This design was run with modified .lib files in place of the original ASAP7 PDK's. Gate delays, capacitances and power were changed (see the excerpt below), so these are not the results of the original ASAP7. The PDK's .lef, .gds and wire RC files are unchanged.

### config.mk
export PLATFORM = asap7
export DESIGN_NAME = twiddle_sequencer
export DESIGN_NICKNAME = d
export VERILOG_FILES = /design/src/rtl/twiddle_sequencer_pkg.sv /design/src/rtl/twiddle_rom.sv /design/src/rtl/twiddle_sequencer.sv
export SDC_FILE = /design/constraint.sdc
export NUM_CORES = 1
export LEC_CHECK = 0
export BUFFER_PORTS_ARGS = -buffer_cell BUFx2_ASAP7_75t_R
export CAP_MARGIN = 20
export CORE_ASPECT_RATIO = 1.75
export CORE_MARGIN = 3
export CORE_UTILIZATION = 50
export CORNER = WC
export CTS_CLUSTER_SIZE = 40
export DETAILED_ROUTE_END_ITERATION = 12
export PLACE_DENSITY = 0.81
export SLEW_MARGIN = 20
export SYNTH_ARGS = -nofsm -noshare
export SYNTH_HDL_FRONTEND = slang
export SYNTH_SLANG_ARGS = --single-unit
export WC_NLDM_LIB_FILES = /design/modified/asap7sc7p5t_AO_RVT_SS_nldm_211120.lib /design/modified/asap7sc7p5t_INVBUF_RVT_SS_nldm_220122.lib /design/modified/asap7sc7p5t_OA_RVT_SS_nldm_211120.lib /design/modified/asap7sc7p5t_SIMPLE_RVT_SS_nldm_211120.lib /design/modified/asap7sc7p5t_SEQ_RVT_SS_nldm_220123.lib
### constraint.sdc
# times in ps, capacitances in fF
create_clock -name clk -period 930 [get_ports clk]
set_clock_uncertainty 20 [all_clocks]
set_input_delay 46.5 -clock clk [delete_from_list [all_inputs] [get_ports clk]]
set_output_delay 46.5 -clock clk [all_outputs]
set_load 2 [all_outputs]
### src/rtl/twiddle_sequencer_pkg.sv
// twiddle_sequencer_pkg
// Shared constants for the FFT twiddle/address sequencer:
//   TW_W      - width of a Q1.15 twiddle component
//   LOG2N_DEF - default log2 of the FFT length
//   ST_*      - FSM state encoding used by twiddle_sequencer
//   TW_ONE    - Q1.15 encoding of +1.0 (saturated), the k = 0 real twiddle
package twiddle_sequencer_pkg;

    localparam int unsigned TW_W      = 16;
    localparam int unsigned LOG2N_DEF = 4;

    localparam int unsigned ST_W = 2;
    localparam logic [ST_W-1:0] ST_IDLE = 2'd0;
    localparam logic [ST_W-1:0] ST_RUN  = 2'd1;
    localparam logic [ST_W-1:0] ST_GAP  = 2'd2;
    localparam logic [ST_W-1:0] ST_DONE = 2'd3;

    localparam logic [TW_W-1:0] TW_ONE = 16'h7FFF;

endpackage

### src/rtl/twiddle_rom.sv
// twiddle_rom
// Combinational twiddle lookup for an N-point FFT, N = 2**LOG2N, N/2 entries.
// Ports:
//   i_k    in  LOG2N-1  twiddle index k
//   o_cos  out TW_W     round(cos(2*pi*k/N) * 32768), saturated Q1.15
//   o_nsin out TW_W     round(-sin(2*pi*k/N) * 32768), saturated Q1.15
module twiddle_rom
    import twiddle_sequencer_pkg::*;
#(
    parameter int unsigned LOG2N = LOG2N_DEF
) (
    input  logic [LOG2N-2:0] i_k,
    output logic [TW_W-1:0]  o_cos,
    output logic [TW_W-1:0]  o_nsin
);

    localparam int unsigned N    = 2 ** LOG2N;
    localparam int unsigned HALF = N / 2;
    localparam real         PI   = 3.14159265358979323846;

    // Round half away from zero, then clamp; cos(0) * 32768 lands on +32768
    // and must saturate to 0x7FFF.
    function automatic logic [TW_W-1:0] to_q15(input real v);
        real t;
        int  q;
        t = v * 32768.0;
        if (t >= 0.0) begin
            q = $rtoi(t + 0.5);
        end else begin
            q = -$rtoi(-t + 0.5);
        end
        if (q > 32767) begin
            q = 32767;
        end else if (q < -32768) begin
            q = -32768;
        end
        return q[TW_W-1:0];
    endfunction

    logic [TW_W-1:0] w_cos_tab  [HALF];
    logic [TW_W-1:0] w_nsin_tab [HALF];

    for (genvar gi = 0; gi < int'(HALF); gi++) begin : g_tab
        localparam real             ANG    = 2.0 * PI * $itor(gi) / $itor(N);
        localparam logic [TW_W-1:0] COS_Q  = to_q15($cos(ANG));
        localparam logic [TW_W-1:0] NSIN_Q = to_q15(-$sin(ANG));
        assign w_cos_tab[gi]  = COS_Q;
        assign w_nsin_tab[gi] = NSIN_Q;
    end

    assign o_cos  = w_cos_tab[i_k];
    assign o_nsin = w_nsin_tab[i_k];

endmodule

### src/rtl/twiddle_sequencer.sv
// twiddle_sequencer
// Generates the radix-2 DIT butterfly schedule (operand addresses + twiddle)
// for an N-point FFT, one word per accepted transfer, with an idle gap of
// STAGE_GAP cycles between stages.
// Ports:
//   clk         in   clock, all state on rising edge
//   rst         in   synchronous active-low reset
//   i_start     in   start a full schedule (honoured only when idle)
//   i_ready     in   downstream accepts the current word
//   o_valid     out  word valid (exactly while running a stage)
//   o_addr_top  out  top operand address
//   o_addr_bot  out  bottom operand address
//   o_tw_r      out  twiddle real part, Q1.15
//   o_tw_c      out  twiddle imaginary part, Q1.15
//   o_stage     out  stage index of the current word
//   o_last      out  current word is the last butterfly of its stage
//   o_busy      out  not idle
//   o_done      out  one-cycle completion pulse
module twiddle_sequencer
    import twiddle_sequencer_pkg::*;
#(
    parameter int unsigned LOG2N     = LOG2N_DEF,
    parameter int unsigned STAGE_GAP = 2
) (
    input  logic             clk,
    input  logic             rst,
    input  logic             i_start,
    input  logic             i_ready,
    output logic             o_valid,
    output logic [LOG2N-1:0] o_addr_top,
    output logic [LOG2N-1:0] o_addr_bot,
    output logic [TW_W-1:0]  o_tw_r,
    output logic [TW_W-1:0]  o_tw_c,
    output logic [LOG2N-1:0] o_stage,
    output logic             o_last,
    output logic             o_busy,
    output logic             o_done
);

    localparam int unsigned      BW     = LOG2N - 1;
    localparam logic [BW-1:0]    B_LAST = '1;
    localparam logic [LOG2N-1:0] S_LAST = LOG2N'(LOG2N - 1);
    localparam int unsigned      GW     = (STAGE_GAP > 1) ? $clog2(STAGE_GAP) : 1;
    localparam logic [GW-1:0]    G_LAST = (STAGE_GAP > 0) ? GW'(STAGE_GAP - 1) : '0;

    logic [ST_W-1:0]  r_state;
    logic [BW-1:0]    r_b;
    logic [LOG2N-1:0] r_s;
    logic [GW-1:0]    r_gap;
    logic             r_valid;
    logic [LOG2N-1:0] r_top;
    logic [LOG2N-1:0] r_bot;
    logic [TW_W-1:0]  r_tw_r;
    logic [TW_W-1:0]  r_tw_c;
    logic             r_last;

    logic [ST_W-1:0]  w_state_d;
    logic [BW-1:0]    w_b_d;
    logic [LOG2N-1:0] w_s_d;
    logic [GW-1:0]    w_gap_d;
    logic             w_xfer;

    assign w_xfer = r_valid & i_ready;

    always_comb begin
        w_state_d = r_state;
        w_b_d     = r_b;
        w_s_d     = r_s;
        w_gap_d   = r_gap;
        case (r_state)
            ST_IDLE: begin
                if (i_start) begin
                    w_state_d = ST_RUN;
                    w_b_d     = '0;
                    w_s_d     = '0;
                end
            end
            ST_RUN: begin
                if (w_xfer) begin
                    if (r_b == B_LAST) begin
                        w_b_d = '0;
                        if (r_s == S_LAST) begin
                            w_state_d = ST_DONE;
                        end else if (STAGE_GAP == 0) begin
                            w_s_d = r_s + 1'b1;
                        end else begin
                            w_state_d = ST_GAP;
                            w_gap_d   = '0;
                        end
                    end else begin
                        w_b_d = r_b + 1'b1;
                    end
                end
            end
            ST_GAP: begin
                if (r_gap == G_LAST) begin
                    w_state_d = ST_RUN;
                    w_s_d     = r_s + 1'b1;
                end else begin
                    w_gap_d = r_gap + 1'b1;
                end
            end
            default: begin
                w_state_d = ST_IDLE;
            end
        endcase
    end

    // Next word from next-state b/s so a transfer loads the following word
    // on the same edge (one word per cycle with i_ready held high).
    logic [BW-1:0]    w_bmask;
    logic [BW-1:0]    w_bm;
    logic [LOG2N-1:0] w_bx;
    logic [LOG2N-1:0] w_half;
    logic [LOG2N-1:0] w_kshift;
    logic [LOG2N-1:0] w_top_d;
    logic [LOG2N-1:0] w_bot_d;
    logic [BW-1:0]    w_k;
    logic [TW_W-1:0]  w_cos;
    logic [TW_W-1:0]  w_nsin;
    logic             w_load;

    // In the final stage 1 << s overflows BW bits to 0, so the mask becomes
    // all ones, which is exactly half-1 there.
    assign w_bmask  = (BW'(1) << w_s_d) - BW'(1);
    assign w_bm     = w_b_d & w_bmask;
    assign w_bx     = {1'b0, w_b_d};
    assign w_half   = LOG2N'(1) << w_s_d;
    assign w_kshift = S_LAST - w_s_d;
    assign w_top_d  = (((w_bx >> w_s_d) << w_s_d) << 1) | {1'b0, w_bm};
    // Bit s of the top address is always clear, so OR equals the add.
    assign w_bot_d  = w_top_d | w_half;
    assign w_k      = w_bm << w_kshift;
    assign w_load   = (w_state_d == ST_RUN);

    twiddle_rom #(
        .LOG2N (LOG2N)
    ) u_rom (
        .i_k    (w_k),
        .o_cos  (w_cos),
        .o_nsin (w_nsin)
    );

    always_ff @(posedge clk) begin
        if (!rst) begin
            r_state <= ST_IDLE;
            r_b     <= '0;
            r_s     <= '0;
            r_gap   <= '0;
            r_valid <= 1'b0;
            r_top   <= '0;
            r_bot   <= '0;
            r_tw_r  <= TW_ONE;
            r_tw_c  <= '0;
            r_last  <= 1'b0;
        end else begin
            r_state <= w_state_d;
            r_b     <= w_b_d;
            r_s     <= w_s_d;
            r_gap   <= w_gap_d;
            r_valid <= w_load;
            if (w_load) begin
                r_top  <= w_top_d;
                r_bot  <= w_bot_d;
                r_tw_r <= w_cos;
                r_tw_c <= w_nsin;
                r_last <= (w_b_d == B_LAST);
            end else begin
                r_last <= 1'b0;
            end
        end
    end

    assign o_valid    = r_valid;
    assign o_addr_top = r_top;
    assign o_addr_bot = r_bot;
    assign o_tw_r     = r_tw_r;
    assign o_tw_c     = r_tw_c;
    assign o_stage    = r_s;
    assign o_last     = r_last;
    assign o_busy     = (r_state != ST_IDLE);
    assign o_done     = (r_state == ST_DONE);

endmodule
### asap7_excerpts/config.mk
# From asap7/config.mk (excerpt)
# A value set with ?= is a default, which the design's own settings replace.
export DONT_USE_CELLS          = *x1p*_ASAP7* *xp*_ASAP7*
export DONT_USE_CELLS          += SDF* ICG*
export MIN_ROUTING_LAYER       ?= M2
export MIN_CLK_ROUTING_LAYER   ?= M4
export MAX_ROUTING_LAYER       ?= M7
### asap7_excerpts/tech.lef
# From asap7/lef/asap7_tech_1x_201209.lef (excerpt)
LAYER M2
  TYPE ROUTING ;
  DIRECTION HORIZONTAL ;
  WIDTH 0.018 ;
  PITCH 0.045 0.036 ;
END M2
LAYER M3
  TYPE ROUTING ;
  DIRECTION VERTICAL ;
  PITCH 0.036 ;
  WIDTH 0.018 ;
END M3
LAYER M4
  TYPE ROUTING ;
  DIRECTION HORIZONTAL ;
  PITCH 0.048 ;
  WIDTH 0.024 ;
END M4
LAYER M5
  TYPE ROUTING ;
  DIRECTION VERTICAL ;
  PITCH 0.048 ;
  WIDTH 0.024 ;
END M5
LAYER M6
  TYPE ROUTING ;
  DIRECTION HORIZONTAL ;
  PITCH 0.064 ;
  WIDTH 0.032 ;
END M6
LAYER M7
  TYPE ROUTING ;
  DIRECTION VERTICAL ;
  PITCH 0.064 ;
  WIDTH 0.032 ;
  TYPE ROUTING ;
  DIRECTION VERTICAL ;
END M7
# From asap7/lef/asap7sc7p5t_28_R_1x_220121a.lef (excerpt)
SITE asap7sc7p5t
  CLASS CORE ;
  SIZE 0.054 BY 0.270 ;
END asap7sc7p5t
### asap7_excerpts/setRC.tcl
# From asap7/setRC.tcl (excerpt)
# kohm/um and fF/um, for estimates until the routed wires are extracted.
set_layer_rc -layer M2 -resistance 4.62311E-02 -capacitance 1.84542E-01
set_layer_rc -layer M3 -resistance 3.63251E-02 -capacitance 1.53955E-01
set_layer_rc -layer M4 -resistance 2.03083E-02 -capacitance 1.89434E-01
set_layer_rc -layer M5 -resistance 1.93005E-02 -capacitance 1.71593E-01
set_layer_rc -layer M6 -resistance 1.18619E-02 -capacitance 1.76146E-01
set_layer_rc -layer M7 -resistance 1.25311E-02 -capacitance 1.47030E-01
set_wire_rc -signal -resistance 3.23151E-02 -capacitance 1.73323E-01
set_wire_rc -clock -resistance 5.13971E-02 -capacitance 1.44549E-01
### asap7_excerpts/modified/cells.lib
/* modified .lib: these are not the original PDK's values */
/* Excerpt of the modified library that the flow read. It holds, for a selection of cell families,
   the type with the most instances after synthesis. It also covers part of the worst setup path
   after synthesis. Some of that path's arcs have their delay table, with only the index points near
   the path's slews and loads. Of an arc's conditions, only those that set its delay on the path are
   kept. The other tables are samples, cut to their first index points. Units and nominal
   conditions, the same in each file, are given once. Everything else is left out. */
/* /design/modified/asap7sc7p5t_AO_RVT_SS_nldm_211120.lib (modified) */
library (asap7sc7p5t_AO_RVT_SS_nldm_211120) {
  delay_model : table_lookup;
  capacitive_load_unit (1,ff);
  leakage_power_unit : "1pW";
  time_unit : "1ps";
  voltage_unit : "1V";
  nom_voltage : 0.63;
  lu_table_template (delay_template_7x7_x1) {
    variable_1 : input_net_transition;
    variable_2 : total_output_net_capacitance;
  }
  cell (AO21x1_ASAP7_75t_R) {
    area : 0.08748;
    leakage_power () {
      value : 1308.37;
    }
    pin (Y) {
      direction : output;
      function : "(A1 * A2) + (B)";
      max_capacitance : 46.08;
      timing () {
        related_pin : "B";
        timing_sense : positive_unate;
        timing_type : combinational;
        when : "(!A1 * A2)";
        cell_fall (delay_template_7x7_x1) {
          index_1 ("40, 80");
          index_2 ("0.72, 1.44, 2.88");
          values ( \
            "45.5485, 50.8793, 60.0323", \
            "53.3602, 59.0775, 68.6199" \
          );
        }
      }
    }
    pin (A1) {
      direction : input;
      capacitance : 0.504216;
    }
    pin (A2) {
      direction : input;
      capacitance : 0.517687;
    }
    pin (B) {
      direction : input;
      capacitance : 0.518558;
    }
  }
}
/* /design/modified/asap7sc7p5t_INVBUF_RVT_SS_nldm_220122.lib (modified) */
library (asap7sc7p5t_INVBUF_RVT_SS_nldm_211120) {
  lu_table_template (delay_template_7x7_x1) {
    variable_1 : input_net_transition;
    variable_2 : total_output_net_capacitance;
  }
  power_lut_template (power_template_7x7_x1) {
    variable_1 : input_transition_time;
    variable_2 : total_output_net_capacitance;
  }
  cell (BUFx2_ASAP7_75t_R) {
    area : 0.0729;
    leakage_power () {
      value : 1244.69;
    }
    pin (Y) {
      direction : output;
      function : "A";
      max_capacitance : 92.16;
      timing () {
        related_pin : "A";
        timing_sense : positive_unate;
        timing_type : combinational;
        cell_fall (delay_template_7x7_x1) {
          index_1 ("40, 80, 160");
          index_2 ("5.76, 11.52");
          values ( \
            "71.4194, 90.9376", \
            "87.3427, 107.173", \
            "108.381, 128.721" \
          );
        }
      }
    }
    pin (A) {
      direction : input;
      capacitance : 0.4052;
    }
  }
  cell (INVx1_ASAP7_75t_R) {
    area : 0.04374;
    leakage_power () {
      value : 579.87;
    }
    pin (Y) {
      direction : output;
      function : "!A";
      max_capacitance : 46.08;
      timing () {
        related_pin : "A";
        timing_sense : negative_unate;
        timing_type : combinational;
        cell_rise (delay_template_7x7_x1) {
          index_1 ("5, 10");
          index_2 ("0.72, 1.44");
          values ( \
            "11.4264, 16.8168", \
            "13.4613, 18.8889" \
          );
        }
      }
      internal_power () {
        related_pin : "A";
        rise_power (power_template_7x7_x1) {
          index_1 ("5, 10, 20");
          index_2 ("0.72, 1.44");
          values ( \
            "0.0632797, 0.0642566", \
            "0.0614708, 0.0628632", \
            "0.0593981, 0.0603608" \
          );
        }
      }
    }
    pin (A) {
      direction : input;
      capacitance : 0.613492;
    }
  }
}
/* /design/modified/asap7sc7p5t_OA_RVT_SS_nldm_211120.lib (modified) */
library (asap7sc7p5t_OA_RVT_SS_nldm_211120) {
  lu_table_template (delay_template_7x7_x1) {
    variable_1 : input_net_transition;
    variable_2 : total_output_net_capacitance;
  }
  power_lut_template (power_template_7x7_x1) {
    variable_1 : input_transition_time;
    variable_2 : total_output_net_capacitance;
  }
  cell (OA211x2_ASAP7_75t_R) {
    area : 0.11664;
    pin (Y) {
      direction : output;
      function : "(A1 * B * C) + (A2 * B * C)";
      max_capacitance : 92.16;
      timing () {
        related_pin : "B";
        timing_sense : positive_unate;
        timing_type : combinational;
        when : "(A1 * A2 * C)";
        cell_fall (delay_template_7x7_x1) {
          index_1 ("80, 160");
          index_2 ("1.44, 2.88");
          values ( \
            "134.059, 144.23", \
            "177.316, 188.506" \
          );
        }
      }
    }
    pin (A1) {
      direction : input;
      capacitance : 0.493245;
    }
    pin (A2) {
      direction : input;
      capacitance : 0.524729;
    }
    pin (B) {
      direction : input;
      capacitance : 0.397787;
    }
    pin (C) {
      direction : input;
      capacitance : 0.40892;
    }
  }
  cell (OA21x2_ASAP7_75t_R) {
    area : 0.10206;
    leakage_power () {
      value : 3444.04;
    }
    pin (Y) {
      direction : output;
      function : "(A1 * B) + (A2 * B)";
      max_capacitance : 92.16;
      internal_power () {
        related_pin : "B";
        when : "(!A1 * A2)";
        rise_power (power_template_7x7_x1) {
          index_1 ("5, 10");
          index_2 ("1.44, 2.88");
          values ( \
            "0.10324, 0.107776", \
            "0.101796, 0.106172" \
          );
        }
      }
    }
    pin (A1) {
      direction : input;
      capacitance : 0.559175;
    }
    pin (A2) {
      direction : input;
      capacitance : 0.591787;
    }
    pin (B) {
      direction : input;
      capacitance : 0.579453;
    }
  }
}
/* /design/modified/asap7sc7p5t_SIMPLE_RVT_SS_nldm_211120.lib (modified) */
library (asap7sc7p5t_SIMPLE_RVT_SS_nldm_211120) {
  lu_table_template (delay_template_7x7_x1) {
    variable_1 : input_net_transition;
    variable_2 : total_output_net_capacitance;
  }
  cell (AND2x2_ASAP7_75t_R) {
    area : 0.08748;
    leakage_power () {
      value : 1445.41;
    }
    pin (Y) {
      direction : output;
      function : "(A * B)";
      max_capacitance : 92.16;
      timing () {
        related_pin : "A";
        timing_sense : positive_unate;
        timing_type : combinational;
        cell_rise (delay_template_7x7_x1) {
          index_1 ("5, 10");
          index_2 ("1.44, 2.88");
          values ( \
            "30.3148, 36.3933", \
            "31.8425, 37.9179" \
          );
        }
      }
    }
    pin (A) {
      direction : input;
      capacitance : 0.443021;
    }
    pin (B) {
      direction : input;
      capacitance : 0.485484;
    }
  }
  cell (NAND2x1_ASAP7_75t_R) {
    area : 0.08748;
    leakage_power () {
      value : 744.527;
    }
    pin (Y) {
      direction : output;
      function : "(!A) + (!B)";
      max_capacitance : 46.08;
      timing () {
        related_pin : "A";
        timing_sense : negative_unate;
        timing_type : combinational;
        cell_rise (delay_template_7x7_x1) {
          index_1 ("5, 10, 20");
          index_2 ("0.72, 1.44, 2.88");
          values ( \
            "29.4376, 38.7719, 57.0471", \
            "32.6711, 42.0855, 60.4365", \
            "39.6283, 48.9856, 67.3372" \
          );
        }
      }
    }
    pin (A) {
      direction : input;
      capacitance : 0.980393;
    }
    pin (B) {
      direction : input;
      capacitance : 0.979911;
    }
  }
  cell (NOR2x1_ASAP7_75t_R) {
    area : 0.08748;
    leakage_power () {
      value : 1136.13;
    }
    pin (Y) {
      direction : output;
      function : "(!A * !B)";
      max_capacitance : 46.08;
      timing () {
        related_pin : "B";
        timing_sense : negative_unate;
        timing_type : combinational;
        cell_rise (delay_template_7x7_x1) {
          index_1 ("80, 160, 320");
          index_2 ("0.72, 1.44, 2.88, 5.76");
          values ( \
            "29.9912, 39.8753, 56.0052, 80.6221", \
            "36.4596, 49.9429, 71.4383, 104.115", \
            "43.1086, 60.7761, 89.6164, 132.533" \
          );
        }
      }
    }
    pin (A) {
      direction : input;
      capacitance : 1.00602;
    }
    pin (B) {
      direction : input;
      capacitance : 1.02255;
    }
  }
  cell (OR3x1_ASAP7_75t_R) {
    area : 0.08748;
    leakage_power () {
      value : 997.444;
    }
    pin (Y) {
      direction : output;
      function : "(A) + (B) + (C)";
      max_capacitance : 46.08;
      timing () {
        related_pin : "A";
        timing_sense : positive_unate;
        timing_type : combinational;
        cell_fall (delay_template_7x7_x1) {
          index_1 ("40, 80, 160");
          index_2 ("2.88, 5.76");
          values ( \
            "116.448, 144.982", \
            "135.002, 163.846", \
            "159.516, 189.117" \
          );
        }
      }
    }
    pin (A) {
      direction : input;
      capacitance : 0.543687;
    }
    pin (B) {
      direction : input;
      capacitance : 0.505794;
    }
    pin (C) {
      direction : input;
      capacitance : 0.50631;
    }
  }
  cell (TIELOx1_ASAP7_75t_R) {
    area : 0.04374;
    leakage_power () {
      value : 1.30493;
    }
    pin (L) {
      direction : output;
      function : "0";
    }
  }
  cell (XNOR2x2_ASAP7_75t_R) {
    area : 0.16038;
    leakage_power () {
      value : 3115.96;
    }
    pin (Y) {
      direction : output;
      function : "(A * B) + (!A * !B)";
      max_capacitance : 92.16;
      timing () {
        related_pin : "A";
        timing_sense : positive_unate;
        timing_type : combinational;
        when : "B";
        cell_rise (delay_template_7x7_x1) {
          index_1 ("5, 10");
          index_2 ("1.44, 2.88, 5.76");
          values ( \
            "52.8505, 62.604, 79.4565", \
            "55.0438, 64.8008, 81.6549" \
          );
        }
      }
    }
    pin (A) {
      direction : input;
      capacitance : 0.712731;
    }
    pin (B) {
      direction : input;
      capacitance : 0.678445;
    }
  }
}
/* /design/modified/asap7sc7p5t_SEQ_RVT_SS_nldm_220123.lib (modified) */
library (asap7sc7p5t_SEQ_RVT_SS_nldm_220123) {
  lu_table_template (delay_template_7x7) {
    variable_1 : input_net_transition;
    variable_2 : total_output_net_capacitance;
  }
  power_lut_template (passive_power_template_7x1) {
    variable_1 : input_transition_time;
  }
  cell (DFFHQNx1_ASAP7_75t_R) {
    area : 0.2916;
    leakage_power () {
      value : 2392.66;
    }
    pin (QN) {
      direction : output;
      function : "IQN";
      max_capacitance : 46.08;
      timing () {
        related_pin : "CLK";
        timing_sense : non_unate;
        timing_type : rising_edge;
        cell_fall (delay_template_7x7) {
          index_1 ("5, 10");
          index_2 ("0.72, 1.44, 2.88, 5.76");
          values ( \
            "130.303, 146.005, 170.723, 206.707", \
            "133.729, 149.424, 174.166, 210.16" \
          );
        }
      }
    }
    pin (CLK) {
      direction : input;
      capacitance : 0.41984;
      internal_power () {
        when : "(!D * !QN)";
        fall_power (passive_power_template_7x1) {
          index_1 ("5, 10, 20");
          values ( \
            "0.279807, 0.278503, 0.275963" \
          );
        }
      }
    }
    pin (D) {
      direction : input;
      capacitance : 0.493242;
    }
    ff (IQN,IQNN) {
      clocked_on : "CLK";
      next_state : "!D";
    }
  }
}
The following results are with the modified .lib, not the original.
# Word level (Yosys, flattened, before mapping)
# Memories as Yosys holds them, arrays and structs flattened. A register that Yosys moved wholly into a read port is not among the register bits.
# Index checks and enable logic that the tools add are counted.
# classes
add_sub_neg	5
n_eq_ne	10
shifts	5
n_mux	18
bitwise	5
n_reduce_logical	7
# op_table
op	count
$mux 3	3
$mux 2	4
$mux 4	2
$pmux 4 s2	1
$eq 3x3->1 const B	2
$ne 2x2->1 const B	3
$pmux 2 s3	1
$pmux 3 s2	1
$mux 1	5
$add 4x1->4 const B	1
$eq 2x1->1 const B	2
$eq 2x2->1 const B	2
$eq 4x2->1 const B	1
$not 3->4	1
$or 4x3->4	1
$or 4x4->4	1
$reduce_and 4->1	1
$reduce_bool 2->1	2
$shl 1x4->3 const A	1
$shl 1x4->4 const A	1
$shl 3x4->3	1
$shl 4x4->3	1
$shr 3x4->4	1
$sub 2x4->4 const A	1
other kinds (9)	10
# totals
ff_bits	20
rom_bits	256
wordCells	60
memories	2
# memory_table
memory	depth	word_bits	rd	rd_clocked_by_memory_dff	write_ports	line_no	rtl
(name not given)	8	16	1	1	0	twiddle_rom.sv:51	assign o_cos = w_cos_tab[i_k];
(name not given)	8	16	1	1	0	twiddle_rom.sv:52	assign o_nsin = w_nsin_tab[i_k];

# Longest topological paths before layout
# logic_depth
word_depth	8
ltp_mapped	10
depth_no_buf	9

# By module
# Synthesis repeated with hierarchy kept, for this count alone.
# hier_totals
hier_cells	358
area_unflattened_um2	42.778
# by_module_without_submodules
mod	n_inst	cells_each	area_each_um2	seq_area_each_um2
twiddle_sequencer	1	311	37.718	15.163
twiddle_rom	1	47	5.059	0.000

# Worst setup path before layout
# OpenSTA, ideal clock, no wires.
# synth_timing
path_kind	flip-flop to flip-flop
from	reg r_state[1]
to	reg r_tw_r[5] (netlist: o_tw_r[5])
setup_ps	56.4
arrival_ps	883.7
setup_slack_ps	-30.2
path_stages_with_launch	9
n_path_buf	1
cell_sequence	DFFHQNx1 > BUFx2 > OR4x1 > NOR2x1 > AOI21x1 > OR3x1 > OA211x2 > AO21x1 > NOR3x1
# synth_between
elab_chain_cells	7
word_cells_on_any_way	17
cone_classes	add/sub: 2; eq/ne: 3; shift: 2; mux: 7; bitwise: 2; reduce/logical: 1
# synth_lines
item	line_no	rtl
from (decl)	twiddle_sequencer.sv:46	logic [ST_W-1:0] r_state;
from (signal assigned)	twiddle_sequencer.sv:157	r_state <= w_state_d;
$eq 2x2->1 or $logic_not 2->1 (tied branches)	twiddle_sequencer.sv:70	case (r_state)
$pmux 4 s2	twiddle_sequencer.sv:70	
$shl 1x4->3	twiddle_sequencer.sv:125	assign w_bmask = (BW'(1) << w_s_d) - BW'(1);
$sub 3x2->3	twiddle_sequencer.sv:125	
$and 3x3->3	twiddle_sequencer.sv:126	assign w_bm = w_b_d & w_bmask;
$shl 3x4->3	twiddle_sequencer.sv:133	assign w_k = w_bm << w_kshift;
$not 3->4 (implied by the code)	twiddle_rom.sv:51	
to (decl)	twiddle_sequencer.sv:53	logic [TW_W-1:0] r_tw_r;
# Several ways; a longest one is shown, not always the timed one.
# A chain may end at the register's enable or synchronous reset.

# Worst setup path after layout
# layout_timing
from	reg r_state[0]
to	reg r_tw_r[12] (netlist: o_tw_r[12])
# The elaborated chain is that of the path after synthesis.

# Cells and area after synthesis, for the excerpt's cell types
# synth_cells_by_type
cell_type	count	area_um2
INVx1	45	1.968
DFFHQNx1	40	11.664
BUFx2	22	1.604
AO21x1	20	1.750
OA21x2	18	1.837
AND2x2	18	1.575
OA211x2	11	1.283
OR3x1	10	0.875
NAND2x1	9	0.787
NOR2x1	9	0.787
XNOR2x2	3	0.481
TIELOx1	1	0.044
other types (28)	81	9.244
all cells	287	33.898

# Worst setup path after synthesis, arc by arc
# OpenSTA, ideal clock, no wires.
# synth_launch
path_kind	flip-flop to flip-flop
launch_clk_at_ps	0.0
# synth_arcs
cell_type	pins	edges	in_slew_ps	fanout	output_load_fF	cell_delay_ps	out_arrival_ps
DFFHQNx1	CLK -> QN	rise -> fall	0.0	2	2.14	154.6	154.6
BUFx2	A -> Y	fall -> fall	89.5	10	6.83	93.5	248.2
OR4x1	A -> Y	fall -> fall	58.1	6	4.52	161.6	409.8
NOR2x1	B -> Y	fall -> rise	112.8	4	2.30	55.0	464.8
AOI21x1	A2 -> Y	rise -> fall	74.2	4	3.72	47.1	511.9
OR3x1	A -> Y	fall -> fall	58.4	7	4.53	141.5	653.4
OA211x2	B -> Y	fall -> fall	103.0	2	1.52	147.1	800.5
AO21x1	B -> Y	fall -> fall	44.5	2	2.29	57.2	857.7
NOR3x1	B -> Y	fall -> rise	36.0	1	0.49	26.0	883.7
# synth_capture
arrival_ps	883.7
required_time_ps	853.6
setup_slack_ps	-30.2

The following results are with the modified .lib, not the original.
==> results.md <==
* Outcome: finished clean
* RSZ-0062 raised after global routing: true
* Delay of the slowest critical-path stage at 185 ps
* Deepest clock path buffer count at 2
* CP bufs+invs at 3
* Synthesized area at 33.90 µm²
* Final Wtd Congestion at 0.4992
* Crit-path max FO at 12
* Clock slew seen by the registers of the worst setup and hold paths at 71 ps
* Area Growth Syn to Fin at 20.91%
* DP Area at 39.54 µm²
* CTS Sinks at 40
* M3 GRT Util at 10.38%
* F_max at 1093 MHz
* H-tree level count at 2
* CP endpoint kind: register
* # diodes at 0
* GR Layer Usage M2 at 7.842%
* IO Pins at 52
* Rows at 39
* Critical path's top delay family: simple AND/OR/NAND/NOR gates
* Req. time, crit path at 987 ps
* DRT iter0 DRCs at 40
* Final Hold Vio Count at 0
* Worst min path class: input port to register
* Peak supply drop at 526.6 µV
* Min Hold Slack at 15.35 ps
* Int Pwr at 0.03643 mW
* Worst path slowest cell: DFFHQNx1
* Crit Path Category: register to register
* Die H at 16.89 µm
* Synth async-reset ratio at 0%
* Global Route Usage Sum at 4.523%
* Crit path top cell by count: BUFx3
* Number of port buffers at 49
* Grt ovf at 0
* DR pass1 iterations at 2
* Final wirelength at 775 µm
* First-pass GRT wire length at 1.216 mm
* Avg WL per Cell at 1.832 µm
* Cell variety after synth at 40
* Part of the power in registers at 45.9%
* Combinational power share at 22.3%
* Share of layout cells above drive strength 1 at 43.19%
* Antenna Violating Nets Remaining at 0
* Vias in the first global route at 2,562
* Synth warn at 1
* PwrDens at 1415 nW/µm²
* Post-synth top area cell: DFFHQNx1
* Period utilization at 98.36%
* Final setup TNS at 0 ps
* Die Area at 206.5 µm²
* Post-synthesis register bit count at 40
* Inserted Clock Buffers at 5
* Syn Inst Count at 287
* Max_cap viols at 0
* Worst slew pin tran at 190.9 ps
* DP HPWL at 636.6 µm
* Post-Layout Inst Area at 40.98 µm²
* Starting Density at 52.29%
* Sw frac at 36.36%
* Prevailing post-synth register cell: DFFHQNx1
* Worst-skew pair later-pin latency at 110 ps
* Mapped Avg Cell Area at 0.1181 µm²
* Crit-path cells: BUFx3 > OA21x2 > OR2x2 > NAND2x2 > AOI211x1 > BUFx3 > OR3x1 > OA211x2 > INVx1
* Final setup viols at 0
* Drt via density at 6.348
* TritonCTS clock tree: built
* Data arrival, critical path at 971 ps
* Minimum clock period at 914.8 ps
* Worst setup SP type: register
* DRC at 0
* CTS root buf: BUFx2
* M4 GRT Util at 2.020%
* Synth top area cells: DFFHQNx1 (34%), INVx1 (5.8%), OA21x2 (5.4%), AO21x1 (5.2%), BUFx2 (4.7%)
* Max-slew headroom at 40.33%
* Vias at 2,685
* Clock Power Share at 31.8%
* Global-route layer with the greatest usage: M3
* Pins Over Slew Limit at 0
* Core Footprint at 64.82 µm²
* Register area share after synthesis at 34.41%
* Die Wd at 12.22 µm
* Pin count of the biggest net entering global routing at 34
* NetSw at 0.02108 mW
* Nets at 348
* Pleak at 468.6 nW
* Synth top area share at 34.41%
==> cells by family (layout without fill, tap and decap cells) <==
group	count (synthesis)	after routing	synth area share [%]
other	1	2	0.1290
and+or+nand+nor	91	91	26.02
xor gates and xnor gates	3	3	1.419
AOI/OAI and AO/OA	78	78	25.38
DFF	40	40	34.41
buffers and inverters	74	131	12.65
==> cell usage in the layout (no fill, tap or decap), types with 2 or more instances in the layout <==
cell type / instances
BUFx6f: 2
OR4x1: 7
OR2x2: 3
AO221x1: 4
BUFx2: 56
INVx2: 2
NAND2x2: 2
AO32x1: 4
OA211x2: 11
TIELOx1: 2
AND3x1: 18
NOR2x1: 9
AOI21x1: 10
AND2x2: 18
DFFHQNx1: 40
OA21x2: 18
XNOR2x2: 3
OAI21x1: 4
NAND2x1: 9
OR3x1: 9
AO21x1: 20
BUFx3: 23
AND4x1: 3
INVx1: 45
AND4x2: 3
NOR3x1: 3
OR5x1: 2
==> cell usage after synthesis (all sizes together), types with 2 or more instances <==
master  instances
AO21           21
NOR2           10
OA21           18
DFFHQN         40
OR2             3
XNOR2           3
AO221           4
NAND2          11
OR5             2
OR4             7
INV            47
AOI21          10
NAND3           2
AND2           18
NOR3            3
OAI21           4
OA211          11
AND3           18
OR3            10
BUF            27
AND4            6
AO32            4
==> final timing paths <==
kind | from | end | slack [ps] | cells after the start
setup / recovery | r_state[0] | o_tw_r[12] | 15 | 9
setup reg to reg | r_state[0] | o_tw_r[12] | 15 | 9
hold / removal | i_start | r_state[0] | 15 | 4
hold reg to reg | o_tw_c[15] | o_tw_c[15] | 121 | 1
==> power by group through the flow <==
| stage | logic (mW) | clock network, mW | registers [mW] |
|---|---|---|---|
| after detailed placement | 0.0127 | 0 | 0.0276 |
| final | 0.0129 | 0.0185 | 0.0266 |
| after CTS | 0.0128 | 0.0188 | 0.0266 |
| after global placement | 0.0126 | 0 | 0.0276 |
| after global routing | 0.0138 | 0.0202 | 0.0267 |
| after floorplan | 0.00977 | 0 | 0.0277 |
==> stage by stage <==
step | power [mW] | cells | setup WS (ps) | util [%]
floorplan | 0.03744 | 288 | -4.766 | -
global placement | 0.04020 | 410 | 38.40 | 61.00
detailed placement | 0.04035 | 410 | 33.36 | 61.00
CTS | 0.05821 | 418 | 13.35 | 62.21
global route | 0.06070 | 423 | -8.805 | 63.23
finish | 0.05798 | 423 | 15.23 | 63.23
==> layout make-up <==
cell class                 instances  area, µm²
tap                               78      2.274
multi-input combinational        172      18.05
fill                             361      23.84
timing repair buffer              76      6.022
inverter                          47      2.100
clock buffer                       7     0.7290
tie                                2    0.08748
sequential                        40      11.66
clock inverter                     1    0.05832
==> worst min-delay path, cell delays in order <==
cell and delay [ps]:
BUFx2 46, AND3x1 50, AOI221x1 37, AOI21x1 24
==> state kept, by name (all words and copies together) (netlist names) <==
| signal | cells |
|---|---|
| r_state | 2 |
| o_addr_bot | 4 |
| o_valid | 1 |
| r_b | 3 |
| o_stage | 4 |
| r_gap | 1 |
| o_last | 1 |
| o_addr_top | 4 |
| o_tw_r | 12 |
| o_tw_c | 8 |
==> timing repair <==
item	in CTS	in global routing
setup buffers	0	1
resized for setup	0	1
hold endpoints to repair	0	18
endpoints found under the setup margin	0	2
hold buffers	0	2
==> per-layer routing <==
layer,routed length [µm],up-vias
M1,-,1078
M2,253,1421
M3,415,153
M4,72,33
M5,34,0
M6,0,0
M7,0,-
(Power assumes the default switching activity.)
